## config.mk

```make
export PLATFORM = asap7
export DESIGN_NAME = pong_match_ctrl
export DESIGN_NICKNAME = d
export VERILOG_FILES = /design/src/rtl/pong_match_ctrl.sv
export SDC_FILE = /design/constraint.sdc
export NUM_CORES = 1
export LEC_CHECK = 0
export BUFFER_PORTS_ARGS = -buffer_cell BUFx4_ASAP7_75t_R
export CAP_MARGIN = 15
export CORE_ASPECT_RATIO = 1.4
export CORE_MARGIN = 1
export CORE_UTILIZATION = 60
export CORNER = BC
export DETAILED_ROUTE_END_ITERATION = 10
export PLACE_DENSITY = 0.8
export RECOVER_POWER = 100
export SETUP_SLACK_MARGIN = 15.0
export SLEW_MARGIN = 10
export SYNTH_ARGS = -nofsm -noshare
export SYNTH_HDL_FRONTEND = slang
export SYNTH_SLANG_ARGS = --single-unit
```

## constraint.sdc

```tcl
# times in ps, capacitances in fF
create_clock -name clk_0 -period 340 [get_ports clk_0]
set_clock_uncertainty 20 [all_clocks]
set_input_delay 34 -clock clk_0 [delete_from_list [all_inputs] [get_ports clk_0]]
set_output_delay 34 -clock clk_0 [all_outputs]
set_load 2 [all_outputs]
```

## src/rtl/pong_match_ctrl.sv

```systemverilog
// Match sequencer for a 2/4-player pong game: menu, timed serve, rally, point
// display, pause and game-over, with per-player saturating scores and win-by logic.
module pong_match_ctrl #(
  parameter int NUM_PLAYERS     = 2,
  parameter int SCORE_W         = 4,
  parameter int WIN_SCORE       = 7,
  parameter int WIN_BY          = 2,
  parameter int SERVE_DELAY_CYC = 25175000,
  parameter int POINT_DELAY_CYC = 12587500
) (
  input  logic                           clk_0,
  input  logic                           rst,
  input  logic                           start_trigger,
  input  logic                           pause_req,
  input  logic [1:0]                     mode_choice,
  input  logic                           hit_valid,
  input  logic [1:0]                     hit_player,
  input  logic                           miss_valid,
  input  logic [1:0]                     miss_player,
  output logic [2:0]                     state_out,
  output logic                           ball_enable,
  output logic                           ball_launch,
  output logic [1:0]                     serve_player,
  output logic                           sq_shown,
  output logic [NUM_PLAYERS*SCORE_W-1:0] scores,
  output logic [1:0]                     winner,
  output logic                           game_over,
  output logic                           game_startup
);

  typedef enum logic [2:0] {
    MENU   = 3'd0,
    SERVE  = 3'd1,
    PLAY   = 3'd2,
    POINT  = 3'd3,
    PAUSED = 3'd4,
    OVER   = 3'd5
  } state_t;

  localparam int TMR_MAX = (SERVE_DELAY_CYC > POINT_DELAY_CYC) ? SERVE_DELAY_CYC : POINT_DELAY_CYC;
  localparam int TMR_W   = $clog2(TMR_MAX + 1);
  localparam logic [TMR_W-1:0]   SERVE_LAST = TMR_W'(SERVE_DELAY_CYC - 1);
  localparam logic [TMR_W-1:0]   POINT_LAST = TMR_W'(POINT_DELAY_CYC - 1);
  localparam logic [SCORE_W-1:0] SCORE_MAX  = '1;

  state_t             state_q, state_d, saved_q;
  logic [TMR_W-1:0]   timer_q, timer_d;
  logic [SCORE_W-1:0] score_q [NUM_PLAYERS];
  logic               four_mode_q;
  logic [1:0]         last_hitter_q;
  logic               lh_valid_q;
  logic [1:0]         serve_q;
  logic [1:0]         winner_q;
  logic               win_pending_q;
  logic               launch_q;

  logic               miss_ok, hit_ok, award;
  logic [1:0]         scorer;
  logic [SCORE_W-1:0] cur_score, new_score;
  logic               lead_ok, win_d;
  int                 active_cnt;

  // Indices 2 and 3 only exist once the 4-player mode has been latched.
  assign miss_ok = miss_valid && (four_mode_q || !miss_player[1]);
  assign hit_ok  = hit_valid  && (four_mode_q || !hit_player[1]);
  assign award   = (state_q == PLAY) && miss_ok;

  always_comb begin
    active_cnt = four_mode_q ? 4 : 2;
    scorer     = miss_player ^ 2'd1;
    if (lh_valid_q && (last_hitter_q != miss_player))
      scorer = last_hitter_q;
    cur_score = '0;
    for (int i = 0; i < NUM_PLAYERS; i++)
      if (scorer == 2'(i)) cur_score = score_q[i];
    new_score = (cur_score == SCORE_MAX) ? cur_score : cur_score + SCORE_W'(1);
    lead_ok = 1'b1;
    for (int i = 0; i < NUM_PLAYERS; i++)
      if ((i < active_cnt) && (scorer != 2'(i)) &&
          (int'(new_score) < int'(score_q[i]) + WIN_BY))
        lead_ok = 1'b0;
    win_d = (new_score == SCORE_MAX) || ((int'(new_score) >= WIN_SCORE) && lead_ok);
  end

  always_comb begin
    // NOTE: defaults first, so every path assigns state_d/timer_d and no latch is inferred.
    state_d = state_q;
    timer_d = timer_q;
    unique case (state_q)
      MENU: begin
        if (start_trigger) begin
          state_d = SERVE;
          timer_d = '0;
        end
      end
      SERVE: begin
        // The count holds at its last value so a pause there still launches on resume.
        if (timer_q != SERVE_LAST) timer_d = timer_q + TMR_W'(1);
        if (pause_req)                  state_d = PAUSED;
        else if (timer_q == SERVE_LAST) state_d = PLAY;
      end
      PLAY: begin
        if (award) begin
          state_d = POINT;
          timer_d = '0;
        end else if (pause_req) begin
          state_d = PAUSED;
        end
      end
      POINT: begin
        if (timer_q == POINT_LAST) begin
          state_d = win_pending_q ? OVER : SERVE;
          timer_d = '0;
        end else begin
          timer_d = timer_q + TMR_W'(1);
        end
      end
      PAUSED: begin
        if (pause_req) state_d = saved_q;
      end
      OVER: begin
        if (start_trigger) state_d = MENU;
      end
      default: begin
        state_d = MENU;
        timer_d = '0;
      end
    endcase
  end

  always_ff @(posedge clk_0) begin
    // NOTE: non-blocking assignments so every register samples pre-edge values.
    if (rst) begin
      state_q  <= MENU;
      saved_q  <= SERVE;
      timer_q  <= '0;
      launch_q <= 1'b0;
    end else begin
      state_q  <= state_d;
      timer_q  <= timer_d;
      launch_q <= (state_q == SERVE) && (state_d == PLAY);
      if ((state_q == SERVE || state_q == PLAY) && state_d == PAUSED)
        saved_q <= state_q;
    end
  end

  always_ff @(posedge clk_0) begin
    if (rst) begin
      // NOTE: scores are a handful of flops, not a RAM, so they can and must be cleared here.
      for (int i = 0; i < NUM_PLAYERS; i++) score_q[i] <= '0;
      four_mode_q   <= 1'b0;
      last_hitter_q <= 2'd0;
      lh_valid_q    <= 1'b0;
      serve_q       <= 2'd0;
      winner_q      <= 2'd0;
      win_pending_q <= 1'b0;
    end else if (state_q == MENU && start_trigger) begin
      for (int i = 0; i < NUM_PLAYERS; i++) score_q[i] <= '0;
      four_mode_q   <= (NUM_PLAYERS == 4) && (mode_choice == 2'b10);
      lh_valid_q    <= 1'b0;
      serve_q       <= 2'd0;
      winner_q      <= 2'd0;
      win_pending_q <= 1'b0;
    end else if (award) begin
      for (int i = 0; i < NUM_PLAYERS; i++)
        if (scorer == 2'(i)) score_q[i] <= new_score;
      serve_q       <= miss_player;
      lh_valid_q    <= 1'b0;
      win_pending_q <= win_d;
      if (win_d) winner_q <= scorer;
    end else if (state_q == PLAY && hit_ok) begin
      last_hitter_q <= hit_player;
      lh_valid_q    <= 1'b1;
    end
  end

  always_comb begin
    scores = '0;
    for (int i = 0; i < NUM_PLAYERS; i++)
      scores[i*SCORE_W +: SCORE_W] = score_q[i];
  end

  assign state_out    = state_q;
  assign ball_enable  = (state_q == PLAY);
  assign ball_launch  = launch_q;
  assign serve_player = serve_q;
  assign sq_shown     = (state_q != POINT) && (state_q != MENU);
  assign winner       = winner_q;
  assign game_over    = (state_q == OVER);
  assign game_startup = (state_q == MENU);

endmodule

```

==> results.tsv, run 1 <==
metric	value	unit
clock sink count	48	
horizontal die dimension	9.17	um
Final Hold Vio Count	0	
total wire length after detailed routing	788	um
sequential area share after synthesis	32.4	%
net count after synthesis	366	
hold endpoint	serve_player[0]	
dominant cell by count in the synthesized netlist	DFFHQNx1_ASAP7_75t_R	
GR peak layer	M3	
Final Core Density	71.3	%
Clock transition at path regs	32	ps
number of DRC markers after the initial detailed-route iteration	68	
worst reg2reg startpoint	last_hitter_q[1]	
fmax	3070	MHz
DRC violation count after routing	0	
share of synthesized flip-flops with an asynchronous set or reset	0	%
flip-flop and latch count after synthesis	48	
largest driver fanout on the critical path	6	
die area	110	um^2
cell area after synthesis	43.2	um^2
Yosys Warn Count	1	
Max Slew Vio Count	0	
Worst R2R Setup Slack	14	ps
global routing usage summed across all routing layers	8.92	%
port bufs	29	
area delta synth->final	14.3	%
critical path endpoint category	flop	
portion of the clock cycle consumed by the worst path in the final layout	95.8	%
Synth top area share	32.4	%
mean routed wirelength per cell	1.67	um
number of distinct library cells after synthesis	49	
height of the die	12.0	um
top cell types by occurrence after synthesis	DFFHQNx1_ASAP7_75t_R, INVx1_ASAP7_75t_R, NAND2x1_ASAP7_75t_R	
final HPWL from detailed placement	617	um
setup repair after global routing missed its margin	true	
number of vias after detailed routing	3243	
endpoints failing setup	0	
Worst Hold Depth	3	
CTS Root Buffer Type	BUFx2_ASAP7_75t_R	
global-route wire length before repair	1.33	mm
num ports	32	
DRT Pass-1 Iters	4	
number of max-capacitance violations reported	0	
Worst EP arrival	341	ps
cells on worst reg2reg path	10	
total power per unit cell area	7570	mW/mm^2
M4 track demand over resource in global routing	2.07	%
CTS max path bufs	2	
static leakage	34.2	nW
H-tree lvl count	2	
M3 Resource Use GR	19.9	%
top flip-flop cell by instance count after synthesis	DFFHQNx1_ASAP7_75t_R	
setup tns final	0	ps
routing usage on M2	17.7	%
measured slew at the worst slew-check pin	73.0	ps
area leader, netlist	DFFHQNx1_ASAP7_75t_R	
Max transition margin	77.2	%
TritonCTS clock tree	built	
required time reported for the critical path endpoint	355	ps
top cells by area, synth	DFFHQNx1_ASAP7_75t_R, NAND2x1_ASAP7_75t_R, AND3x1_ASAP7_75t_R	
Skew-Pair Late Insertion Delay	42	ps
clock buffers created by TritonCTS	5	
fraction of final layout cells with drive strength greater than 1	37.7	%
Mapped Cells	354	
worst flop-to-flop path endpoint	win_pending_q	
final-stage net count	412	
Crit Path Class	reg2reg	
Max rail drop VDD	2.25	mV
via/cell ratio	6.86	
total number of placement rows	36	
diode insertion count for antenna repair	0	
weighted congestion reported at the end of routability-driven placement	0.603	
Filler Cell Count	416	
via count of the first global-routing pass	3134	
type of the most critical hold path	in2reg	
antenna-violating nets left	0	
crit start category	flop	
outcome	finished, final reports clean	
starting density of the core	62.3	%
worst hold path startpoint	miss_player[0]	
synthesized area divided by synthesized cell count	0.122	um^2
maximum number of pins on one net before global-route repair	15	
aggregate global routing overflow	0	
core area	69.3	um^2
final critical-path required period	326	ps
## timing repair
| item | CTS | global route |
|---|---|---|
| hold buffers | 6 | 1 |
| pin swaps | 0 | 4 |
| hold endpoints to repair | 6 | 1 |
| gates resized for setup | 2 | 7 |
| endpoints found under the setup margin | 2 | 7 |
| setup buffers | 2 | 2 |
## area by class of cell
cell class,count,area [um^2],area share [%]
repair buffers,52,4.75,9.63
multi-input cells,250,25.9,52.3
well taps,72,2.10,4.25
inverters,43,2.04,4.13
clock buffers,8,0.627,1.27
flip-flops and latches,48,14.0,28.4
## worst max-delay path by stage
stage	start	end	slack, ps	depth (start not counted)
5_1_grt	last_hitter_q[1]	win_pending_q	7	10
4_1_cts	last_hitter_q[1]	win_pending_q	16	10
3_5_place_dp	last_hitter_q[1]	win_pending_q	6	10
3_3_place_gp	last_hitter_q[1]	win_pending_q	9	10
2_1_floorplan	state_out[2]	timer_q[24]	17	11
6_report	last_hitter_q[1]	win_pending_q	14	10
## power breakdown
part,total [W],internal (W),switching (W),leakage [nW]
clock network,0.000100,0.0000345,0.0000659,0.391
logic,0.0000555,0.0000237,0.0000318,25.9
registers,0.000218,0.000215,0.00000246,7.92
total,0.000374,0.000273,0.000100,34.2
## per-layer routing
metal	share of wire, %	wire length, um	vias to the layer above
M1	-	-	1325
M2	35	276	1713
M3	54	429	172
M4	6.3	50	33
M5	4.1	32	0
M6	0	0	0
M7	0	0	-
## through the flow
| stage | cells | total power [W] | cell area (um^2) | hold slack (ps) | worst slack, ps |
|---|---|---|---|---|---|
| floorplan | 354 | 0.000269 | 43.2 | 13.2 | 17.2 |
| global placement | 454 | 0.000280 | 48.0 | 14.2 | 8.94 |
| detailed placement | 454 | 0.000280 | 48.0 | 14.7 | 6.16 |
| CTS | 470 | 0.000376 | 49.2 | 1.58 | 15.6 |
| global route | 473 | 0.000383 | 49.4 | 1.02 | 7.32 |
| finish | 473 | 0.000374 | 49.4 | 3.34 | 14.3 |
## worst max-delay path: stages (launching register included)
cell and delay (ps):
DFFHQNx2_ASAP7_75t_R 51, INVx1_ASAP7_75t_R 11, OR4x1_ASAP7_75t_R 38, AO21x1_ASAP7_75t_R 28, AND2x2_ASAP7_75t_R 22, AO33x2_ASAP7_75t_R 36
OR3x1_ASAP7_75t_R 29, AND2x2_ASAP7_75t_R 17, AO32x1_ASAP7_75t_R 26, OAI22x1_ASAP7_75t_R 19, AO32x1_ASAP7_75t_R 20
## cell families (layout without fill, tap and decap cells)
family | count (synthesis) | count (layout) | share of synthesized area, %
xor+xnor | 8 | 8 | 3.04
buf+inv | 56 | 103 | 7.83
compound gates | 75 | 75 | 20.3
flops | 48 | 48 | 32.4
simple gates | 167 | 167 | 36.4
## layout by cell type (no fill, tap or decap), drive strengths merged, types with 5 or more instances in the layout
| master | Yosys | final |
|---|---|---|
| AO21 | 25 | 25 |
| OA211 | 9 | 9 |
| AND2 | 26 | 26 |
| BUF | 13 | 60 |
| INV | 43 | 43 |
| OA21 | 9 | 9 |
| AND3 | 31 | 31 |
| OR2 | 11 | 11 |
| NAND2 | 33 | 33 |
| AND5 | 5 | 5 |
| XNOR2 | 5 | 5 |
| NOR2 | 20 | 20 |
| AND4 | 5 | 5 |
| OAI21 | 6 | 6 |
| AO32 | 5 | 5 |
| AOI21 | 6 | 6 |
| OR4 | 15 | 15 |
| DFFHQN | 48 | 48 |
| OR3 | 17 | 17 |
## flip-flops by register name, indices dropped and copies added, names as in the netlist
register       cells
timer_q           25
ball_launch        1
saved_q            3
last_hitter_q      2
lh_valid_q         1
winner             2
win_pending_q      1
score_q            8
state_out          3
serve_player       2
No activity file was read; power rests on OpenSTA's default activity.
==> run 2: changes to the inputs <==
--- a/config.mk
+++ b/config.mk
@@ -12,7 +12,7 @@
 export CORE_UTILIZATION = 60
 export CORNER = BC
 export DETAILED_ROUTE_END_ITERATION = 10
-export PLACE_DENSITY = 0.8
+export PLACE_DENSITY = 0.87
 export RECOVER_POWER = 100
 export SETUP_SLACK_MARGIN = 15.0
 export SLEW_MARGIN = 10
==> constraint.sdc (replaced) <==
# times in ps, capacitances in fF
create_clock -name clk_0 -period 410 [get_ports clk_0]
set_clock_uncertainty 20 [all_clocks]
set_input_delay 41 -clock clk_0 [delete_from_list [all_inputs] [get_ports clk_0]]
set_output_delay 41 -clock clk_0 [all_outputs]
set_load 2 [all_outputs]
==> run 2 against run 1 <==
Cell count down 4.7%. Sequential power down 17%. Worst setup slack better by 38 ps. Wire length down 4.3%.
==> results.tsv, run 2 (same netlist as run 1, synthesis figures left out) <==
metric	value	unit	change
largest driver fanout on the critical path	9		was 6
clock buffers created by TritonCTS	5		unchanged
Clock transition at path regs	31	ps	was 32 ps
CTS max path bufs	2		unchanged
TritonCTS clock tree	built		unchanged
diode insertion count for antenna repair	0		unchanged
clock sink count	48		unchanged
fmax	2790	MHz	was 3070 MHz
top register by number of flip-flops	timer_q		unchanged
largest registers ranked by flip-flop count	timer_q: 25 flops, score_q: 8 flops		unchanged
setup repair after global routing missed its margin	false		was true
core area	69.3	um^2	unchanged
Max rail drop VDD	2.12	mV	was 2.25 mV
crit start category	flop		unchanged
maximum number of pins on one net before global-route repair	23		was 15
die area	110	um^2	unchanged
most common cell after layout, fill and taps aside	DFFHQNx1_ASAP7_75t_R		unchanged
worst hold path startpoint	start_trigger		was miss_player[0]
setup tns final	0	ps	unchanged
M2 Routed Length	267	um	was 276 um
worst reg2reg startpoint	state_out[2]		was last_hitter_q[1]
global routing usage summed across all routing layers	8.29	%	was 8.92%
weighted congestion reported at the end of routability-driven placement	0.596		was 0.603
endpoints failing setup	0		unchanged
measured slew at the worst slew-check pin	116	ps	was 73.0 ps
M4 track demand over resource in global routing	1.27	%	was 2.07%
final HPWL from detailed placement	590	um	was 617 um
max reg flops	25		unchanged
aggregate global routing overflow	0		unchanged
commonest cells after routing, fill and taps aside	DFFHQNx1_ASAP7_75t_R, INVx1_ASAP7_75t_R, NAND2x1_ASAP7_75t_R		unchanged
Crit Path Class	reg2reg		unchanged
height of the die	12.0	um	unchanged
M3 Resource Use GR	19.6	%	was 19.9%
DRT Pass-1 Iters	4		unchanged
H-tree lvl count	2		unchanged
portion of the clock cycle consumed by the worst path in the final layout	87.3	%	was 95.8%
Worst Setup SP	state_out[2]		was last_hitter_q[1]
Skew-Pair Late Insertion Delay	41	ps	was 42 ps
Final Hold Vio Count	0		unchanged
routed wire length on M3	425	um	was 429 um
type of the most critical hold path	in2reg		unchanged
worst slack on hold paths	3.64	ps	was 3.34 ps
cts-stage hold buffer count	2		was 6
final critical-path required period	358	ps	was 326 ps
PostCTS Resize Cnt	0		was 2
global-route wire length before repair	1.27	mm	was 1.33 mm
outcome	finished, final reports clean		unchanged
number of vias after detailed routing	3164		was 3243
port bufs	29		unchanged
required time reported for the critical path endpoint	422	ps	was 355 ps
number of max-capacitance violations reported	0		unchanged
total wire length after detailed routing	754	um	was 788 um
GR peak layer	M3		unchanged
final design instance area without fill	47.7	um^2	was 49.4 um^2
total number of placement rows	36		unchanged
CTS Root Buffer Type	BUFx2_ASAP7_75t_R		unchanged
total power per unit cell area	6570	mW/mm^2	was 7570 mW/mm^2
final-stage net count	391		was 412
Final Core Density	68.8	%	was 71.3%
postcts setup bufs	0		was 2
Worst EP arrival	370	ps	was 341 ps
antenna-violating nets left	0		unchanged
M4 WL post-DR	34	um	was 50 um
Max Slew Vio Count	0		unchanged
via/cell ratio	7.02		was 6.86
routing usage on M2	16.1	%	was 17.7%
DRC violation count after routing	0		unchanged
horizontal die dimension	9.17	um	unchanged
placement-stage cell area	46.9	um^2	was 48.0 um^2
number of DRC markers after the initial detailed-route iteration	65		was 68
starting density of the core	62.3	%	unchanged
mean routed wirelength per cell	1.67	um	about the same
static leakage	31.9	nW	was 34.2 nW
via count of the first global-routing pass	3024		was 3134
critical path endpoint category	flop		unchanged
num ports	32		unchanged
fraction of final layout cells with drive strength greater than 1	32.5	%	was 37.7%
Max transition margin	63.7	%	was 77.2%
area delta synth->final	10.4	%	was 14.3%
## run 2: cell count changes in the layout (fill, tap and decap cells not counted)
cell / previous run / this run
BUFx4f_ASAP7_75t_R: 1 / 0
OR3x1_ASAP7_75t_R: 11 / 12
BUFx2_ASAP7_75t_R: 22 / 8
OR3x2_ASAP7_75t_R: 3 / 2
AO21x2_ASAP7_75t_R: 4 / 0
DFFHQNx1_ASAP7_75t_R: 47 / 48
AO21x1_ASAP7_75t_R: 21 / 25
DFFHQNx2_ASAP7_75t_R: 1 / 0
BUFx3_ASAP7_75t_R: 8 / 0
BUFx12_ASAP7_75t_R: 0 / 1
## run 2: layout make-up
cell class                 instances  area (um^2)
timing repair buffer              31         3.11
inverter                          43         2.04
multi-input combinational        250         25.8
tap                               72         2.10
sequential                        48         14.0
fill                             389         21.6
clock buffer                       7        0.671
## run 2: report_power, final
part	internal (W)	total, W	switching, W
registers	0.000178	0.000182	0.00000352
clock network	0.0000362	0.0000899	0.0000536
logic	0.0000172	0.0000416	0.0000243
total	0.000232	0.000313	0.0000815
## run 2: metrics by stage
stage          cells  worst slack [ps]  total power [W]
2_1_floorplan    354              87.2         0.000223
3_3_place_gp     442              61.5         0.000230
3_5_place_dp     442              59.7         0.000230
4_1_cts          451              58.8         0.000314
5_1_grt          451              47.7         0.000319
6_report         451              51.9         0.000313
## run 2: path summary, 6_finish.rpt
check / endpoint / slack (ps) / cells past startpoint
worst max register to register: timer_q[24] / 52 / 10
worst max-delay path: timer_q[24] / 52 / 10
worst min-delay path: state_out[2] / 4 / 3
worst min register to register: winner[1] / 17 / 1
## run 2: metal layers
layer / share of wire (%) / vias up
M1: - / 1282
M2: 35 / 1709
M3: 56 / 146
M4: 4.5 / 27
M5: 3.3 / 0
M6: 0 / 0
M7: 0 / -
## run 2: worst max-delay path: stages (launching register included)
cell                  delay (ps)
DFFHQNx1_ASAP7_75t_R          74
INVx6_ASAP7_75t_R             11
NAND2x1_ASAP7_75t_R           16
INVx1_ASAP7_75t_R              9
AO21x1_ASAP7_75t_R            28
OR5x2_ASAP7_75t_R             48
OR4x2_ASAP7_75t_R             39
OR4x2_ASAP7_75t_R             38
OR4x2_ASAP7_75t_R             36
XNOR2x1_ASAP7_75t_R           11
AND2x4_ASAP7_75t_R            15
==> run 3: changes to the inputs <==
--- a/config.mk
+++ b/config.mk
@@ -6,12 +6,14 @@
 export NUM_CORES = 1
 export LEC_CHECK = 0
 export BUFFER_PORTS_ARGS = -buffer_cell BUFx4_ASAP7_75t_R
-export CAP_MARGIN = 15
+export CAP_MARGIN = 20
 export CORE_ASPECT_RATIO = 1.4
 export CORE_MARGIN = 1
 export CORE_UTILIZATION = 60
 export CORNER = BC
 export DETAILED_ROUTE_END_ITERATION = 10
+export GPL_TIMING_DRIVEN = 0
+export MAX_ROUTING_LAYER = M5
 export PLACE_DENSITY = 0.87
 export RECOVER_POWER = 100
 export SETUP_SLACK_MARGIN = 15.0
==> run 3 against run 2 <==
Wire length grew 1.6%. Critical path type unchanged. Worst setup slack improved by 5.8 ps. Critical path depth grew 1. Largest power group unchanged. First-iteration DRC count is 23% lower. Core utilization is 1.2 points higher. Sequential share of layout area fell by 0.49 points. Die area stayed put. Final area grew 1.7%. Clock-buffer cell count unchanged.
==> results.tsv, run 3 (same netlist as run 1, synthesis figures left out) <==
metric	value	unit	change
largest registers ranked by flip-flop count	timer_q: 25 flops, score_q: 8 flops		unchanged
CTS Root Buffer Type	BUFx2_ASAP7_75t_R		unchanged
Crit Path Class	reg2reg		unchanged
setup tns final	0	ps	unchanged
PnR worst setup slack	57.7	ps	was 51.9 ps
starting density of the core	62.3	%	unchanged
static leakage	32.9	nW	was 31.9 nW
top register by number of flip-flops	timer_q		unchanged
DRT Pass-1 Iters	4		unchanged
setup slack after placement	70.9	ps	was 59.7 ps
DRC violation count after routing	0		unchanged
cell occurring most often along the worst timing path	OR4x2_ASAP7_75t_R		unchanged
required time reported for the critical path endpoint	424	ps	was 422 ps
die area	110	um^2	unchanged
routing usage on M2	16.3	%	was 16.1%
M3 Resource Use GR	19.7	%	was 19.6%
largest driver fanout on the critical path	9		unchanged
total number of placement rows	36		unchanged
global-route wire length before repair	1.30	mm	was 1.27 mm
most common cell after layout, fill and taps aside	DFFHQNx1_ASAP7_75t_R		unchanged
via count of the first global-routing pass	3114		was 3024
Worst Setup SP	state_out[1]		was state_out[2]
final HPWL from detailed placement	609	um	was 590 um
fraction of final layout cells with drive strength greater than 1	34.3	%	was 32.5%
final critical-path required period	352	ps	was 358 ps
total wire length after detailed routing	766	um	was 754 um
Final Hold Vio Count	0		unchanged
number of DRC markers after the initial detailed-route iteration	50		was 65
height of the die	12.0	um	unchanged
number of max-capacitance violations reported	0		unchanged
weighted congestion reported at the end of routability-driven placement	0.668		was 0.596
worst hold path startpoint	start_trigger		unchanged
cells along the critical path	BUFx2 -> INVx6 -> NAND2x1 -> OAI22x1 -> AO21x1 -> OR5x2 -> OR4x2 -> OR4x2 -> OR4x2 -> XNOR2x1 -> AND2x4		was INVx6 -> NAND2x1 -> INVx1 -> AO21x1 -> OR5x2 -> OR4x2 -> OR4x2 -> OR4x2 -> XNOR2x1 -> AND2x4
fmax	2840	MHz	was 2790 MHz
max reg flops	25		unchanged
mean routed wirelength per cell	1.65	um	was 1.67 um
global routing usage summed across all routing layers	11.4	%	was 8.29%
Max rail drop VDD	2.10	mV	was 2.12 mV
diode insertion count for antenna repair	0		unchanged
clock sink count	48		unchanged
Top Family by Delay on Critical Path	simple AND/OR/NAND/NOR gates		unchanged
number of vias after detailed routing	3159		was 3164
outcome	finished, final reports clean		unchanged
H-tree lvl count	2		unchanged
horizontal die dimension	9.17	um	unchanged
Cell Count Post-Placement	454		was 442
Worst EP arrival	366	ps	was 370 ps
count of placed standard cells in the final layout, fillers left out	463		was 451
Max transition margin	82.6	%	was 63.7%
num ports	32		unchanged
Max Slew Vio Count	0		unchanged
Skew-Pair Late Insertion Delay	42	ps	was 41 ps
number of buffer and inverter stages on the critical path	2		unchanged
maximum number of pins on one net before global-route repair	14		was 23
final design instance area without fill	48.5	um^2	was 47.7 um^2
endpoints failing setup	0		unchanged
measured slew at the worst slew-check pin	55.6	ps	was 116 ps
total power per unit cell area	6510	mW/mm^2	was 6570 mW/mm^2
Clock transition at path regs	31	ps	about the same
postcts setup bufs	0		unchanged
worst reg2reg startpoint	state_out[1]		was state_out[2]
type of the most critical hold path	in2reg		unchanged
placement-stage cell area	48.1	um^2	was 46.9 um^2
slowest stage cell on the critical path	OR5x2_ASAP7_75t_R		was DFFHQNx1_ASAP7_75t_R
core area	69.3	um^2	unchanged
CTS max path bufs	2		unchanged
antenna-violating nets left	0		unchanged
port bufs	28		was 29
setup repair after global routing missed its margin	false		unchanged
crit start category	flop		unchanged
slowest stage delay, CP	49	ps	was 74 ps
portion of the clock cycle consumed by the worst path in the final layout	85.9	%	was 87.3%
TritonCTS clock tree	built		unchanged
final-stage net count	403		was 391
area delta synth->final	12.3	%	was 10.4%
via/cell ratio	6.82		was 7.02
aggregate global routing overflow	0		unchanged
critical path endpoint category	flop		unchanged
clock buffers created by TritonCTS	5		unchanged
M4 track demand over resource in global routing	2.00	%	was 1.27%
GR peak layer	M3		unchanged
commonest cells after routing, fill and taps aside	DFFHQNx1_ASAP7_75t_R, INVx1_ASAP7_75t_R, NAND2x1_ASAP7_75t_R		unchanged
## run 3: through the flow
step,hold WS (ps),util [%],total power (W)
finish,4.44,70.0,0.000316
global route,0.989,70.0,0.000324
CTS,2.50,70.7,0.000320
detailed placement,14.7,69.5,0.000234
global placement,15.2,69.5,0.000234
floorplan,13.2,-,0.000223
## run 3: routing by layer
layer  vias up  routed length [um]
M1        1306                   -
M6           0                   0
M2        1664                 270
M7           -                   0
M5           0                  35
M3         155                 421
M4          34                  38
## run 3: path summary, 6_finish.rpt
path,to,slack [ps],cells past startpoint
min reg2reg,winner[1],16,1
max reg2reg,timer_q[24],58,11
max,timer_q[24],58,11
min,winner[1],4,3
## run 3: final cells by class
class | count | area (um^2)
plain buffers | 13 | 0.962
inverters | 43 | 2.04
flip-flops and latches | 48 | 14.0
repair buffers | 30 | 3.00
well taps | 72 | 2.10
clock buffers | 7 | 0.671
fillers | 393 | 20.8
multi-input cells | 250 | 25.7
## run 3: worst reg2reg max path, stage by stage, from the launching register on
cell	delay [ps]
DFFHQNx1_ASAP7_75t_R	40
BUFx2_ASAP7_75t_R	27
INVx6_ASAP7_75t_R	12
NAND2x1_ASAP7_75t_R	17
OAI22x1_ASAP7_75t_R	11
AO21x1_ASAP7_75t_R	27
OR5x2_ASAP7_75t_R	50
OR4x2_ASAP7_75t_R	40
OR4x2_ASAP7_75t_R	38
OR4x2_ASAP7_75t_R	36
XNOR2x1_ASAP7_75t_R	11
AND2x4_ASAP7_75t_R	15
## run 3: where the power goes
part	switching, W	leakage (nW)	internal [W]
Sequential	0.00000163	7.87	0.000178
Combinational	0.0000265	24.5	0.0000186
Clock	0.0000543	0.489	0.0000362
## run 3: repair_timing
item | CTS | global route
hold buffers | 2 | 0
hold endpoints to repair | 3 | 0
gates resized for setup | 0 | 0
